## src/rtl/mips_pkg.sv

```systemverilog
// Shared definitions for the MIPS pipeline hazard controller: syscall FSM
// state encoding, forwarding select codes and the hardwired-zero register.
package mips_pkg;

    typedef enum logic [1:0] {
        RUN   = 2'd0,
        DRAIN = 2'd1,
        FIRE  = 2'd2
    } sys_state_e;

    localparam logic [1:0] FWD_RF  = 2'b00;
    localparam logic [1:0] FWD_WB  = 2'b01;
    localparam logic [1:0] FWD_MEM = 2'b10;

    localparam logic [4:0] REG_ZERO = 5'd0;

    // $0 is hardwired to zero, so a dependency on it is never real.
    function automatic logic reg_match(input logic [4:0] src, input logic [4:0] dst);
        return (src != REG_ZERO) && (src == dst);
    endfunction

endpackage

```

## src/rtl/hazard_ctrl_if.sv

```systemverilog
// Bundle of pipeline-side signals seen by the hazard controller.
// Handshake: there is no valid/ready pair; every signal is level-sensitive
// and sampled each cycle. The pipeline (master) drives stage specifiers and
// control bits; the controller (slave) returns stall, flush, forward selects
// and the one-cycle syscall_go pulse, all combinational within the cycle.
interface hazard_ctrl_if;

    logic [4:0] rsD;
    logic [4:0] rtD;
    logic [4:0] rsE;
    logic [4:0] rtE;
    logic [4:0] writeregE;
    logic [4:0] writeregM;
    logic [4:0] writeregW;
    logic       regwriteE;
    logic       regwriteM;
    logic       regwriteW;
    logic       memtoregE;
    logic       memtoregM;
    logic       branchD;
    logic       jrD;
    logic       syscallD;

    logic       stallF;
    logic       stallD;
    logic       flushE;
    logic       forwardAD;
    logic       forwardBD;
    logic [1:0] forwardAE;
    logic [1:0] forwardBE;
    logic       syscall_go;

    modport master (
        output rsD, rtD, rsE, rtE, writeregE, writeregM, writeregW,
               regwriteE, regwriteM, regwriteW, memtoregE, memtoregM,
               branchD, jrD, syscallD,
        input  stallF, stallD, flushE, forwardAD, forwardBD,
               forwardAE, forwardBE, syscall_go
    );

    modport slave (
        input  rsD, rtD, rsE, rtE, writeregE, writeregM, writeregW,
               regwriteE, regwriteM, regwriteW, memtoregE, memtoregM,
               branchD, jrD, syscallD,
        output stallF, stallD, flushE, forwardAD, forwardBD,
               forwardAE, forwardBE, syscall_go
    );

endinterface

```

## src/rtl/hazard_syscall_fsm.sv

```systemverilog
// Syscall sequencer: a syscall held in decode (with no hazard pending)
// drains E/M/W for DRAIN_CYCLES cycles, then pulses syscall_go for one
// cycle and returns to RUN unconditionally. State is exposed for debug.
module hazard_syscall_fsm
    import mips_pkg::*;
#(
    parameter int DRAIN_CYCLES = 3
) (
    input  logic       clk,
    input  logic       rst_n,
    input  logic       syscallD,
    input  logic       hz,
    output logic [1:0] state,
    output logic [2:0] cnt,
    output logic       syscall_go
);

    localparam logic [1:0] ST_RUN   = RUN;
    localparam logic [1:0] ST_DRAIN = DRAIN;
    localparam logic [1:0] ST_FIRE  = FIRE;

    localparam logic [2:0] CNT_LOAD = 3'(DRAIN_CYCLES - 1);

    // State and drain counter; a hazard always wins over starting a drain.
    always_ff @(posedge clk or negedge rst_n) begin
        if (!rst_n) begin
            state <= ST_RUN;
            cnt   <= 3'd0;
        end else begin
            case (state)
                ST_RUN: begin
                    if (syscallD && !hz) begin
                        state <= ST_DRAIN;
                        cnt   <= CNT_LOAD;
                    end
                end
                ST_DRAIN: begin
                    if (cnt == 3'd0) begin
                        state <= ST_FIRE;
                    end else begin
                        cnt <= cnt - 3'd1;
                    end
                end
                ST_FIRE: begin
                    state <= ST_RUN;
                end
                default: begin
                    state <= ST_RUN;
                    cnt   <= 3'd0;
                end
            endcase
        end
    end

    assign syscall_go = (state == ST_FIRE);

endmodule

```

## src/rtl/hazard_ctrl.sv

```systemverilog
// Pipeline hazard controller for the five-stage MIPS core: forwarding
// selects, load-use / branch / jr stalls, execute flush, and syscall drain
// sequencing. Optional feature macro: HAZARD_PERF_EN adds the stall_cycles
// counter port (saturating count of cycles with stallD high).
module hazard_ctrl
    import mips_pkg::*;
#(
    parameter int DRAIN_CYCLES = 3
) (
    input  logic        clk,
    input  logic        rst_n,
    hazard_ctrl_if.slave hif
`ifdef HAZARD_PERF_EN
    ,
    output logic [31:0] stall_cycles
`endif
);

    logic       lwstall;
    logic       brstall;
    logic       jrstall;
    logic       hz;
    logic       stall;
    logic [1:0] state;
    logic [2:0] cnt;

    // Execute-stage forwarding: M result has priority over W result.
    always_comb begin
        hif.forwardAE = FWD_RF;
        if (hif.regwriteM && reg_match(hif.rsE, hif.writeregM)) begin
            hif.forwardAE = FWD_MEM;
        end else if (hif.regwriteW && reg_match(hif.rsE, hif.writeregW)) begin
            hif.forwardAE = FWD_WB;
        end
        hif.forwardBE = FWD_RF;
        if (hif.regwriteM && reg_match(hif.rtE, hif.writeregM)) begin
            hif.forwardBE = FWD_MEM;
        end else if (hif.regwriteW && reg_match(hif.rtE, hif.writeregW)) begin
            hif.forwardBE = FWD_WB;
        end
    end

    // Decode comparator / JR address forwarding from the M-stage ALU result.
    always_comb begin
        hif.forwardAD = hif.regwriteM && reg_match(hif.rsD, hif.writeregM);
        hif.forwardBD = hif.regwriteM && reg_match(hif.rtD, hif.writeregM);
    end

    // Hazard detection: load-use, plus branch/jr needing a value not yet
    // available (ALU result still in E, or load data still in M).
    always_comb begin
        lwstall = hif.memtoregE && hif.regwriteE &&
                  (reg_match(hif.rsD, hif.writeregE) || reg_match(hif.rtD, hif.writeregE));
        brstall = hif.branchD &&
                  ((hif.regwriteE &&
                    (reg_match(hif.rsD, hif.writeregE) || reg_match(hif.rtD, hif.writeregE))) ||
                   (hif.memtoregM &&
                    (reg_match(hif.rsD, hif.writeregM) || reg_match(hif.rtD, hif.writeregM))));
        jrstall = hif.jrD &&
                  ((hif.regwriteE && reg_match(hif.rsD, hif.writeregE)) ||
                   (hif.memtoregM && reg_match(hif.rsD, hif.writeregM)));
        hz      = lwstall || brstall || jrstall;
    end

    hazard_syscall_fsm #(
        .DRAIN_CYCLES (DRAIN_CYCLES)
    ) u_syscall_fsm (
        .clk        (clk),
        .rst_n      (rst_n),
        .syscallD   (hif.syscallD),
        .hz         (hz),
        .state      (state),
        .cnt        (cnt),
        .syscall_go (hif.syscall_go)
    );

    // Stall source depends on FSM state; everything is forced low in reset.
    always_comb begin
        case (state)
            2'(RUN):   stall = hz;
            2'(DRAIN): stall = 1'b1;
            default:   stall = 1'b0;
        endcase
        stall      = stall && rst_n;
        hif.stallF = stall;
        hif.stallD = stall;
        hif.flushE = stall;
    end

`ifdef HAZARD_PERF_EN
    // Saturating count of cycles in which decode was held.
    always_ff @(posedge clk or negedge rst_n) begin
        if (!rst_n) begin
            stall_cycles <= 32'd0;
        end else if (stall && (stall_cycles != 32'hFFFF_FFFF)) begin
            stall_cycles <= stall_cycles + 32'd1;
        end
    end
`endif

    // cnt is observed only through the FSM's state transitions here.
    logic unused_cnt;
    assign unused_cnt = ^cnt;

endmodule

```

## src/flat_wrapper.sv

```systemverilog
// flat-port wrapper written by rule: the top's interface ports become plain ports
module hazard_ctrl_flat import mips_pkg::*;
#(
    parameter int DRAIN_CYCLES = 3
)
  (clk, rst_n, hif_rsD, hif_rtD, hif_rsE, hif_rtE, hif_writeregE, hif_writeregM, hif_writeregW, hif_regwriteE, hif_regwriteM, hif_regwriteW, hif_memtoregE, hif_memtoregM, hif_branchD, hif_jrD, hif_syscallD, hif_stallF, hif_stallD, hif_flushE, hif_forwardAD, hif_forwardBD, hif_forwardAE, hif_forwardBE, hif_syscall_go);
  hazard_ctrl_if hif_i ();
  input  logic clk;
  input  logic rst_n;
  input wire logic [$bits(hif_i.rsD)-1:0] hif_rsD;
  input wire logic [$bits(hif_i.rtD)-1:0] hif_rtD;
  input wire logic [$bits(hif_i.rsE)-1:0] hif_rsE;
  input wire logic [$bits(hif_i.rtE)-1:0] hif_rtE;
  input wire logic [$bits(hif_i.writeregE)-1:0] hif_writeregE;
  input wire logic [$bits(hif_i.writeregM)-1:0] hif_writeregM;
  input wire logic [$bits(hif_i.writeregW)-1:0] hif_writeregW;
  input wire logic [$bits(hif_i.regwriteE)-1:0] hif_regwriteE;
  input wire logic [$bits(hif_i.regwriteM)-1:0] hif_regwriteM;
  input wire logic [$bits(hif_i.regwriteW)-1:0] hif_regwriteW;
  input wire logic [$bits(hif_i.memtoregE)-1:0] hif_memtoregE;
  input wire logic [$bits(hif_i.memtoregM)-1:0] hif_memtoregM;
  input wire logic [$bits(hif_i.branchD)-1:0] hif_branchD;
  input wire logic [$bits(hif_i.jrD)-1:0] hif_jrD;
  input wire logic [$bits(hif_i.syscallD)-1:0] hif_syscallD;
  output wire logic [$bits(hif_i.stallF)-1:0] hif_stallF;
  output wire logic [$bits(hif_i.stallD)-1:0] hif_stallD;
  output wire logic [$bits(hif_i.flushE)-1:0] hif_flushE;
  output wire logic [$bits(hif_i.forwardAD)-1:0] hif_forwardAD;
  output wire logic [$bits(hif_i.forwardBD)-1:0] hif_forwardBD;
  output wire logic [$bits(hif_i.forwardAE)-1:0] hif_forwardAE;
  output wire logic [$bits(hif_i.forwardBE)-1:0] hif_forwardBE;
  output wire logic [$bits(hif_i.syscall_go)-1:0] hif_syscall_go;
  assign hif_i.rsD = hif_rsD;
  assign hif_i.rtD = hif_rtD;
  assign hif_i.rsE = hif_rsE;
  assign hif_i.rtE = hif_rtE;
  assign hif_i.writeregE = hif_writeregE;
  assign hif_i.writeregM = hif_writeregM;
  assign hif_i.writeregW = hif_writeregW;
  assign hif_i.regwriteE = hif_regwriteE;
  assign hif_i.regwriteM = hif_regwriteM;
  assign hif_i.regwriteW = hif_regwriteW;
  assign hif_i.memtoregE = hif_memtoregE;
  assign hif_i.memtoregM = hif_memtoregM;
  assign hif_i.branchD = hif_branchD;
  assign hif_i.jrD = hif_jrD;
  assign hif_i.syscallD = hif_syscallD;
  assign hif_stallF = hif_i.stallF;
  assign hif_stallD = hif_i.stallD;
  assign hif_flushE = hif_i.flushE;
  assign hif_forwardAD = hif_i.forwardAD;
  assign hif_forwardBD = hif_i.forwardBD;
  assign hif_forwardAE = hif_i.forwardAE;
  assign hif_forwardBE = hif_i.forwardBE;
  assign hif_syscall_go = hif_i.syscall_go;
  hazard_ctrl #(.DRAIN_CYCLES(DRAIN_CYCLES)) u_core (.clk(clk), .rst_n(rst_n), .hif(hif_i));
endmodule
```

## config.mk

```make
export PLATFORM = asap7
export DESIGN_NAME = hazard_ctrl_flat
export DESIGN_NICKNAME = d
export VERILOG_FILES = /design/src/rtl/mips_pkg.sv /design/src/rtl/hazard_ctrl_if.sv /design/src/rtl/hazard_syscall_fsm.sv /design/src/rtl/hazard_ctrl.sv /design/src/flat_wrapper.sv
export SDC_FILE = /design/constraint.sdc
export NUM_CORES = 1
export LEC_CHECK = 0
export ABC_AREA = 1
export BUFFER_PORTS_ARGS = -buffer_cell BUFx4_ASAP7_75t_R
export CAP_MARGIN = 20
export CORE_MARGIN = 1.5
export CORE_UTILIZATION = 31
export CORNER = TC
export DETAILED_ROUTE_END_ITERATION = 10
export HOLD_SLACK_MARGIN = 15.0
export PLACE_DENSITY_LB_ADDON = 0.1
export RECOVER_POWER = 25
export SLEW_MARGIN = 20
export SYNTH_ARGS = -nofsm -noshare
export SYNTH_HDL_FRONTEND = slang
export SYNTH_SLANG_ARGS = --single-unit
```

## constraint.sdc

```tcl
# times in ps, capacitances in fF
create_clock -name clk -period 501 [get_ports clk]
set_input_delay 100.2 -clock clk [delete_from_list [all_inputs] [get_ports clk]]
set_output_delay 100.2 -clock clk [all_outputs]
set_load 10 [all_outputs]
```

; Word level (Yosys, flattened, before mapping)
; Cells that the tools add are included.
[word_totals]
reg_bits = 5
output_inout_bits = 10
[classes]
addsub = 1
n_eq_ne = 13
n_mux = 11
n_bitwise = 1
n_reduce_logical = 39
[op_table]
columns = op, n
row1 = 5-bit equality test, 8
row2 = 1-bit logical AND, 24
row3 = 5-bit nonzero test, 4
row4 = 3-bit one-hot mux with 3 select lines, 1
row5 = 2-bit two-way mux, 4
row6 = 1-bit logical OR, 6
row7 = 3-bit two-way mux, 2
row8 = 2-bit inequality test (second input constant), 3
row9 = 2-bit one-hot mux with 2 select lines, 1
row10 = 3-bit zero test, 1
row11 = 3-bit AND reduction, 1
row12 = 3-bit by 1-bit subtractor with 3-bit output (second input constant), 1
row13 = 2-bit by 1-bit equality test with 1-bit output (second input constant), 1
row14 = 2-bit equality test (second input constant), 1
row15 = 2-bit zero test, 1
row16 = 1-bit two-way mux, 2
row17 = 1-bit one-hot mux with 2 select lines, 1
row18 = 2-bit AND reduction, 1
row19 = 1-bit zero test, 1
row20 = 1-bit NOT, 1

; Logic depth before layout (Yosys ltp)
; Gate-level depths: netlist of run 1.
[depth]
depth_word = 12
depth_mapped = 11
mapped_depth_nobuf = 11

; By module
; From an unflattened synthesis of run 1, not the netlist that was laid out.
[unflattened]
cells_unflattened = 154
area_unflattened_um2 = 18.692
[modules_own_cells]
columns = module, n_inst, cells_each, area_each_um2, seq_area_each_um2
row1 = hazard_ctrl, 1, 119, 13.632, 0.000
row2 = hazard_syscall_fsm, 1, 35, 5.059, 1.895

; Worst setup path before layout of run 1
; OpenSTA, ideal clock, no wires.
[synth_timing]
path_type = input port to output port
from = input hif_writeregE[4]
to = output hif_stallD
arrival_ps = 361.8
t_required_ps = 400.8
slack_ps = 39.0
cell_stages = 10
path_buffers = 1
path_cell_list = XOR2x2 NOR2x1 NAND2x2 NOR2x2 NOR2x1 AOI21x1 NOR2x2 NAND2x1 AND3x1 BUFx2
[synth_between]
elab_chain_len = 10
word_cells_on_any_way = 16
classes_between = eq/ne: 2 / mux: 1 / reduce/logical: 13
[synth_rtl]
columns = element, line
row1 = from (decl), flat_wrapper.sv:14  ; input wire logic [$bits(hif_i.writeregE)-1:0] hif_writeregE;
row2 = 5-bit equality test, mips_pkg.sv:19  ; return (src != REG_ZERO) && (src == dst);
row3 = 1-bit logical AND, mips_pkg.sv:19
row4 = 1-bit logical OR, "hazard_ctrl.sv:53, hazard_ctrl.sv:56"
row5 = 1-bit logical AND, hazard_ctrl.sv:55  ; ((hif.regwriteE &&
row6 = 1-bit logical OR, hazard_ctrl.sv:56  ; (reg_match(hif.rsD, hif.writeregE) || reg_match(hif.rtD, hif.writeregE))) ||
row7 = 1-bit logical AND, hazard_ctrl.sv:54  ; brstall = hif.branchD &&
row8 = 1-bit logical OR, hazard_ctrl.sv:62  ; hz = lwstall || brstall || jrstall;
row9 = 1-bit logical OR (*), hazard_ctrl.sv:62
row10 = 1-bit one-hot mux with 2 select lines (*), hazard_ctrl.sv:79  ; case (state)
row11 = 1-bit logical AND (*), hazard_ctrl.sv:84  ; stall = stall && rst_n;
row12 = to (decl), flat_wrapper.sv:26  ; output wire logic [$bits(hif_i.stallD)-1:0] hif_stallD;
; Every way passes the cells marked *; elsewhere a longest branch is shown, timed or not.

; Worst setup path after layout of run 1
[layout_timing]
from = input hif_rsD[4]
to = output hif_stallF
[layout_between]
elab_chain_len = 10
word_cells_on_any_way = 20
classes_between = eq/ne: 2 / mux: 1 / reduce/logical: 17
[layout_rtl]
columns = element, line
row1 = from (decl), flat_wrapper.sv:10  ; input wire logic [$bits(hif_i.rsD)-1:0] hif_rsD;
row2 = 5-bit equality test / 5-bit nonzero test (equally long branches), mips_pkg.sv:19
row3 = 1-bit logical AND, mips_pkg.sv:19
row4 = "1-bit logical OR, on equally long branches", "hazard_ctrl.sv:53, hazard_ctrl.sv:56, hazard_ctrl.sv:58"
row5 = "1-bit logical AND, on equally long branches", "hazard_ctrl.sv:55, hazard_ctrl.sv:57"
row6 = 1-bit logical OR, hazard_ctrl.sv:56
row7 = 1-bit logical AND, hazard_ctrl.sv:54
row8 = 1-bit logical OR, hazard_ctrl.sv:62
row9 = 1-bit logical OR (*), hazard_ctrl.sv:62
row10 = 1-bit one-hot mux with 2 select lines (*), hazard_ctrl.sv:79
row11 = 1-bit logical AND (*), hazard_ctrl.sv:84
row12 = to (decl), flat_wrapper.sv:25  ; output wire logic [$bits(hif_i.stallF)-1:0] hif_stallF;
; Marks and branches as above.

==> impl_results.md, run 1 <==
- Worst EP required: 401 ps
- Top cells by area, synth: XNOR2x2 (24%), DFFASRHQNx1 (11%), XOR2x2 (10%)
- Cell row count: 27
- DRC Markers: 0
- Status: complete, no violations
- Share of the synthesized area in the top cell type: 24.4%
- Final Hold Fails: 0
- Power Total: 0.131 mW
- Nets@finish: 244
- I/O pins: 55
- Share of layout cells above drive strength 1: 56.1%
- Syn avg cell area: 0.124 sq um
- Final min period: 440 ps
- Slew headroom: 81.1%
- Post-Syn Area: 17.1 sq um
- PortBufs: 54
- First-pass GRT wire length: 627 um
- DR iter-0 viols: 7
- Clock Skew: 1.52 ps
- Count of hold-fix buffers inserted at cts: 0
- Synth warn: 1
- Die H: 10.4 um
- Fin crit share: 87.9%
- M2 Wirelength: 144 um
- Sequential fraction of the synthesis area: 11.1%
- Setup WS post-layout: 60.6 ps
- Cell taking the most area after synthesis: XNOR2x2
- RSZ-0062 raised after global routing: false
- Int Pwr: 0.0696 mW
- Routed vias: 1,298
- Combinational share of power: 72.1%
- Clock Tree Root: BUFx2
- CTS Buffer Depth: 2
- Routed Antenna Nets: 0
- CTS tree: done
- M4 WL post-DR: 33 um
- Type of the tightest min-delay check: input port to asynchronous set/reset pin
- Wire length on M3: 170 um
- Commonest non-fill, non-tap cells in the layout: BUFx4 (54), XNOR2x2 (26), NOR2x1 (20), INVx1 (15), XOR2x2 (11)
- Synth cell types: 25
- Final setup violation count: 0
- Largest net degree at the start of global routing: 8
- Achievable Freq: 2270 MHz
- Core Region: 53.9 sq um
- Pins Over Slew Limit: 0
- Routed wire length: 383 um
- Nature of the critical path endpoint: primary output
- Switching share of power: 46.7%
- Max-capacitance violation count: 0
- Pre-antenna DRT Iters: 4
- Critical path type: input port to primary output
- Finished Core Util: 45.4%
- Clock-pin slew on the worst setup and hold paths: 13 ps
- Drt wl/cell: 1.52 um
- Lkg Pwr: 19.7 nW
- Clock share of power: 10.0%
- Clock Latency Late Sink: 36 ps
- Most used flip-flop cell after synthesis: DFFASRHQNx1
- Starting Density: 31.7%
- Fin Setup TNS: 0 ps
- Grt total ovfl: 0
- CTS buffer count: 3
- PwrDens: 5340 nW/um^2
- GP Congestion: 0.521
- Seq pwr share: 17.9%
- Post-Syn Instances: 138
- Tot GR Track Use: 4.47%
- Die area: 109 sq um
- Clock sink count: 5
- # diodes: 0
- Vias in the first global route: 1,391
- Pre-CTS WS: 58.9 ps
- Worst Max-Slew Pin Slew: 60.3 ps
- Placed wire-length estimate: 364 um
- Vias/cell: 5.15
- Sw power: 0.0610 mW
- Area grow syn2layout: 43.4%
- Post-CTS Setup Bufs: 0
- Worst-path maximum fanout: 3
- Die Wd: 10.4 um
- Most common cell after layout, fill and taps aside: BUFx4
- #FFs+latches synth: 5
- Crit start category: input port
- Peak supply drop: 1.38 mV
- Async set-reset flop share out of synthesis: 100%
- Crit path DAT: 340 ps
- H-Tree Depth: 1
- Quantity of gates resized following cts: 0
cell usage after synthesis, types with 3 or more instances:
cell         count
AND2x2           4
OAI21x1          7
NOR2x2           5
NAND3x1          4
AOI21x1          3
AND3x1           7
DFFASRHQNx1      5
NOR2x1          20
NAND2x1          8
XOR2x2          11
AND5x1           3
INVx1           15
XNOR2x2         26
worst max-delay path, cell delays in order:
cell,delay [ps]
BUFx4,25
XOR2x2,28
NOR2x1,17
NAND2x2,12
NOR2x2,15
NOR2x1,16
AOI21x1,23
NOR2x2,21
NAND2x1,13
AND3x1,32
BUFx4,38
cells by family after synthesis:
group	Yosys count	synth area share [%]
AOI/OAI and AO/OA	14	9.05
xor gates and xnor gates	38	35.8
buffers and inverters	19	5.38
DFF	5	11.1
other	1	0.256
and+or+nand+nor	61	38.4
routing by layer:
metal  GRT usage [%]  vias up  share of wire [%]
M6                 0        0                  0
M5              2.93        0                9.1
M7                 0        -                  0
M2              8.66      644                 38
M4              2.35       29                8.6
M1                 -      553                  -
M3              8.11       72                 44
state kept, by name (all words and copies together), names as in the netlist:
name / flops
u_core.u_syscall_fsm.cnt: 3
u_core.u_syscall_fsm.state: 2
path summary, 6_finish.rpt:
| check | startpoint | end | slack, ps | cells past startpoint |
|---|---|---|---|---|
| worst max-delay path | hif_rsD[4] | hif_stallF | 61 | 11 |
| worst min-delay path | rst_n | u_core.u_syscall_fsm.state[0] | 60 | 1 |
| worst max register to register | u_core.u_syscall_fsm.state[1] | u_core.u_syscall_fsm.cnt[0] | 287 | 7 |
| worst min register to register | u_core.u_syscall_fsm.cnt[2] | u_core.u_syscall_fsm.cnt[2] | 63 | 1 |
| max in group asynchronous | rst_n | u_core.u_syscall_fsm.cnt[2] | 426 | 1 |
| min in group clk | u_core.u_syscall_fsm.cnt[2] | u_core.u_syscall_fsm.cnt[2] | 63 | 1 |
power groups by stage:
stage | combinational, mW | sequential (mW) | clock (mW)
2_1_floorplan | 0.0724 | 0.0228 | 0
6_report | 0.0942 | 0.0234 | 0.0130
5_1_grt | 0.0982 | 0.0241 | 0.0143
4_1_cts | 0.0948 | 0.0236 | 0.0134
3_5_place_dp | 0.0946 | 0.0238 | 0
3_3_place_gp | 0.0945 | 0.0237 | 0
through the flow:
stage	hold WS, ps	cells	instance area [sq um]
finish	60.5	252	24.5
global route	58.4	252	24.5
CTS	59.7	252	24.5
detailed placement	63.2	248	24.2
global placement	63.4	248	24.2
floorplan	60.5	142	17.2
final cells by class:
class	count	area [sq um]
clock buffers	4	0.292
repair buffers	54	5.51
flip-flops and latches	5	1.90
inverters	17	0.773
well taps	54	1.57
fillers	300	29.5
multi-input cells	113	14.2
tie cells	5	0.219
Power figures use the tool's default switching activity.
==> inputs of run 2 (changes only) <==
--- a/config.mk
+++ b/config.mk
@@ -15,7 +15,9 @@
 export HOLD_SLACK_MARGIN = 15.0
 export PLACE_DENSITY_LB_ADDON = 0.1
 export RECOVER_POWER = 25
-export SLEW_MARGIN = 20
+export SLEW_MARGIN = 0
 export SYNTH_ARGS = -nofsm -noshare
 export SYNTH_HDL_FRONTEND = slang
+export SYNTH_HIERARCHICAL = 1
+export SYNTH_MINIMUM_KEEP_SIZE = 0
 export SYNTH_SLANG_ARGS = --single-unit
==> impl_results.md, run 2 <==
- Post-CTS Setup Bufs: 0
- CTS buffer count: 3
- Grt total ovfl: 0
- Tot GR Track Use: 4.51%
- Final setup violation count: 0
- Share of layout cells above drive strength 1: 54.5%
- Largest Register: u_core/u_syscall_fsm/cnt
- Final Hold Fails: 0
- Core Region: 58.4 sq um
- Clock-pin slew on the worst setup and hold paths: 12 ps
- Reg2reg path depth: 4
- Area grow syn2layout: 38.2%
- Worst-path maximum fanout: 5
- Synth warn: 34
- Slowest CP cell: BUFx4
- Vias/cell: 5.20
- Drt wl/cell: 1.54 um
- CTS Buffer Depth: 2
- RSZ-0062 raised after global routing: false
- Placed insts: 263
- Crit path DAT: 305 ps
- Crit start category: input port
- Nets@finish: 257
- Status: complete, no violations
- Nature of the critical path endpoint: primary output
- Non-filler cells, final: 267
- CP peak stage delay: 38 ps
- Critical-path cell list: BUFx4 > XOR2x2 > NOR2x1 > NAND2x1 > NOR2x1 > OAI21x1 > AOI21x1 > NOR2x2 > AOI21x1 > BUFx4
- Largest net degree at the start of global routing: 7
- Count of hold-fix buffers inserted at cts: 0
- Max-capacitance violation count: 0
- Most common cell after layout, fill and taps aside: BUFx4
- Fin crit share: 81.0%
- # diodes: 0
- Die area: 116 sq um
- Commonest non-fill, non-tap cells in the layout: BUFx4 (54), INVx1 (21), NOR2x1 (17), XOR2x2 (16)
- PortBufs: 54
- Pre-antenna DRT Iters: 2
- Placed wire-length estimate: 393 um
- Slew headroom: 67.7%
- Routed vias: 1,389
- Pre-CTS WS: 94.0 ps
- Routed Antenna Nets: 0
- Routed wire length: 410 um
- Peak supply drop: 1.32 mV
- Achievable Freq: 2470 MHz
- Fin Setup TNS: 0 ps
- Power Total: 0.148 mW
- Setup WS post-layout: 95.4 ps
- CP Buf/Inv Count: 2
- Syn avg cell area: 0.122 sq um
- Largest register FFs: 3
- Vias in the first global route: 1,546
- GP Congestion: 0.503
- Cell row count: 28
- Die Wd: 10.8 um
- DR iter-0 viols: 6
- Finished Core Util: 44.2%
- Starting Density: 31.9%
- PwrDens: 5740 nW/um^2
- Worst Max-Slew Pin Slew: 103 ps
- Clock Latency Late Sink: 35 ps
- Post-Syn Area: 18.6 sq um
- Reg-to-reg endpoint: u_core/u_syscall_fsm/cnt[0]
- CP top delay family: buffers and inverters
- Die H: 10.8 um
- Top Registers: u_core/u_syscall_fsm/cnt x3, u_core/u_syscall_fsm/state x2
- Post-Syn Instances: 153
- Critical path type: input port to primary output
- DRC Markers: 0
- Lkg Pwr: 20.3 nW
- Worst EP required: 401 ps
- Slack of the worst reg-to-reg path: 304 ps
- I/O pins: 55
- CTS tree: done
- Type of the tightest min-delay check: input port to asynchronous set/reset pin
- First-pass GRT wire length: 660 um
- Final min period: 406 ps
- Pins Over Slew Limit: 0
- Clock Tree Root: BUFx2
- Clock Skew: 1.63 ps
- H-Tree Depth: 1
- Quantity of gates resized following cts: 0
- Clock sink count: 5
- R2r startpoint: u_core/u_syscall_fsm/state[0]
## run 2: per-stage QoR
step	cell area (sq um)	hold WS, ps
finish	25.8	61.7
global placement	25.5	66.6
floorplan	18.8	64.0
detailed placement	25.5	66.5
global route	25.8	60.2
CTS	25.8	61.5
## run 2: layout make-up
cell class                 instances  area [sq um]
clock buffer                       4         0.292
fill                             322          32.6
inverter                          26          1.30
multi-input combinational        117          14.9
sequential                         5          1.90
tap                               56          1.63
tie                                5         0.219
timing repair buffer              54          5.51
## run 2: worst max-delay path by stage
stage | slack, ps | startpoint | to | cells after the start
final | 95 | hif_writeregM[4] | hif_flushE | 10
after global routing | 83 | hif_rtD[3] | hif_stallD | 11
after CTS | 94 | hif_writeregM[3] | hif_stallD | 9
after detailed placement | 94 | hif_writeregM[4] | hif_stallD | 10
after global placement | 96 | hif_writeregM[4] | hif_flushE | 10
after floorplan | 78 | hif_writeregE[1] | hif_stallD | 9
## run 2: per-layer routing
metal,vias to the layer above,GRT usage [%],routed length (um)
M7,-,0,0
M6,0,0,0
M5,0,2.44,38
M4,27,2.10,32
M3,73,9.20,190
M2,696,8.27,148
M1,593,-,-
## run 2: power breakdown
group,total (mW),internal (mW),switching [mW]
Clock,0.0127,0.00798,0.00469
Combinational,0.106,0.0470,0.0591
Sequential,0.0293,0.0181,0.0112
==> inputs of run 3 (changes only) <==
==> constraint.sdc (replaced) <==
# times in ps, capacitances in fF
create_clock -name clk -period 420 [get_ports clk]
set_input_delay 84 -clock clk [delete_from_list [all_inputs] [get_ports clk]]
set_output_delay 84 -clock clk [all_outputs]
set_load 10 [all_outputs]
==> impl_results.md, run 3 (synthesis gave the netlist of run 2 again) <==
- Status: complete, no violations
- I/O pins: 55
- Die Wd: 10.8 um
- Commonest non-fill, non-tap cells in the layout: BUFx4 (54), INVx1 (21), NOR2x1 (17), XOR2x2 (16)
- Critical path type: input port to primary output
- Grt total ovfl: 0
- Clock sink count: 5
- Switching share of power: 50.6%
- Routed vias: 1,396
- Worst-path maximum fanout: 5
- Vias in the first global route: 1,546
- Die area: 116 sq um
- Final setup violation count: 0
- Clock-pin slew on the worst setup and hold paths: 12 ps
- # diodes: 0
- CTS buffer count: 3
- Worst EP required: 336 ps
- CP Buf/Inv Count: 2
- DRC Markers: 0
- Share of layout cells above drive strength 1: 54.5%
- CP peak stage delay: 41 ps
- Achievable Freq: 2680 MHz
- CTS tree: done
- CTS Buffer Depth: 2
- Cell row count: 28
- Starting Density: 31.9%
- Nature of the critical path endpoint: primary output
- Tot GR Track Use: 4.51%
- Fin Setup TNS: 0 ps
- Sw power: 0.0894 mW
- Combinational share of power: 71.7%
- Clock Tree Root: BUFx2
- Peak supply drop: 1.58 mV
- Non-filler cells, final: 267
- Routed Antenna Nets: 0
- GP Congestion: 0.504
- Seq pwr share: 19.8%
- Post-CTS Setup Bufs: 0
- Clock share of power: 8.6%
- Clock Skew: 1.63 ps
- Drt wl/cell: 1.54 um
- First-pass GRT wire length: 660 um
- CP top delay family: buffers and inverters
- Pins Over Slew Limit: 0
- PwrDens: 6850 nW/um^2
- Core Region: 58.4 sq um
- Crit start category: input port
- Routed wire length: 410 um
- Nets@finish: 257
- Count of hold-fix buffers inserted at cts: 0
- Most common cell after layout, fill and taps aside: BUFx4
- Quantity of gates resized following cts: 0
- Area grow syn2layout: 38.2%
- Slowest CP cell: XNOR2x2
- Placed insts: 263
- Pre-antenna DRT Iters: 2
- Worst Hold Slack: 45.5 ps
- Largest net degree at the start of global routing: 7
- Placed wire-length estimate: 393 um
- Worst Max-Slew Pin Slew: 103 ps
- RSZ-0062 raised after global routing: false
- H-Tree Depth: 1
- Max-capacitance violation count: 0
- Largest Register: u_core/u_syscall_fsm/cnt
- Vias/cell: 5.23
- PortBufs: 54
- Int Pwr: 0.0872 mW
- # fillers: 325
- Type of the tightest min-delay check: input port to asynchronous set/reset pin
- Die H: 10.8 um
- Final min period: 373 ps
- Crit path DAT: 289 ps
- Clock Latency Late Sink: 35 ps
- Critical-path cell list: BUFx4 > XNOR2x2 > NAND3x2 > NOR2x2 > OAI21x1 > AOI21x1 > NOR2x2 > AOI21x1 > BUFx4
- Largest register FFs: 3
- Top Registers: u_core/u_syscall_fsm/cnt x3, u_core/u_syscall_fsm/state x2
- Fin crit share: 88.9%
- Lkg Pwr: 20.3 nW
- DR iter-0 viols: 10
- Final Hold Fails: 0
- Slew headroom: 67.7%
## run 3: final cells by class
type                    count  area [sq um]  share of cell area [%]
multi-input cells         117          14.9                    57.9
repair buffers             54          5.51                    21.4
flip-flops and latches      5          1.90                    7.35
well taps                  56          1.63                    6.33
inverters                  26          1.30                    5.03
clock buffers               4         0.292                    1.13
tie cells                   5         0.219                   0.848
## run 3: final timing paths
path	from	endpoint	slack (ps)	depth (start not counted)
min in group clk	u_core/u_syscall_fsm/cnt[2]	u_core/u_syscall_fsm/cnt[2]	67	1
max reg2reg	u_core/u_syscall_fsm/state[0]	u_core/u_syscall_fsm/cnt[0]	223	4
max	hif_writeregM[3]	hif_flushE	47	9
min	rst_n	u_core/u_syscall_fsm/cnt[2]	46	1
max in group asynchronous	rst_n	u_core/u_syscall_fsm/cnt[0]	359	1
min reg2reg	u_core/u_syscall_fsm/cnt[2]	u_core/u_syscall_fsm/cnt[2]	67	1
## run 3: layer usage
metal  wire, um  vias up  track usage (%)  part of all wire, %
M1            -      593                -                    -
M2          148      705             8.27                   36
M3          190       71             9.20                   46
M4           32       27             2.10                  7.8
M5           38        0             2.44                  9.3
M6            0        0                0                    0
M7            0        -                0                    0
## run 3: power groups by stage
stage / clock (mW) / sequential [mW] / combinational, mW
final: 0.0151 / 0.0350 / 0.127
after global routing: 0.0159 / 0.0356 / 0.132
after CTS: 0.0153 / 0.0349 / 0.128
after detailed placement: 0 / 0.0352 / 0.127
after global placement: 0 / 0.0350 / 0.126
after floorplan: 0 / 0.0301 / 0.110
## run 3: through the flow
step                setup slack [ps]  instance area (sq um)  util [%]  total power [mW]
global placement                47.2                   25.5      43.7             0.161
detailed placement              45.4                   25.5      43.7             0.162
floorplan                       29.8                   18.8         -             0.140
CTS                             45.5                   25.8      44.2             0.178
finish                          46.7                   25.8      44.2             0.177
global route                    34.0                   25.8      44.2             0.183
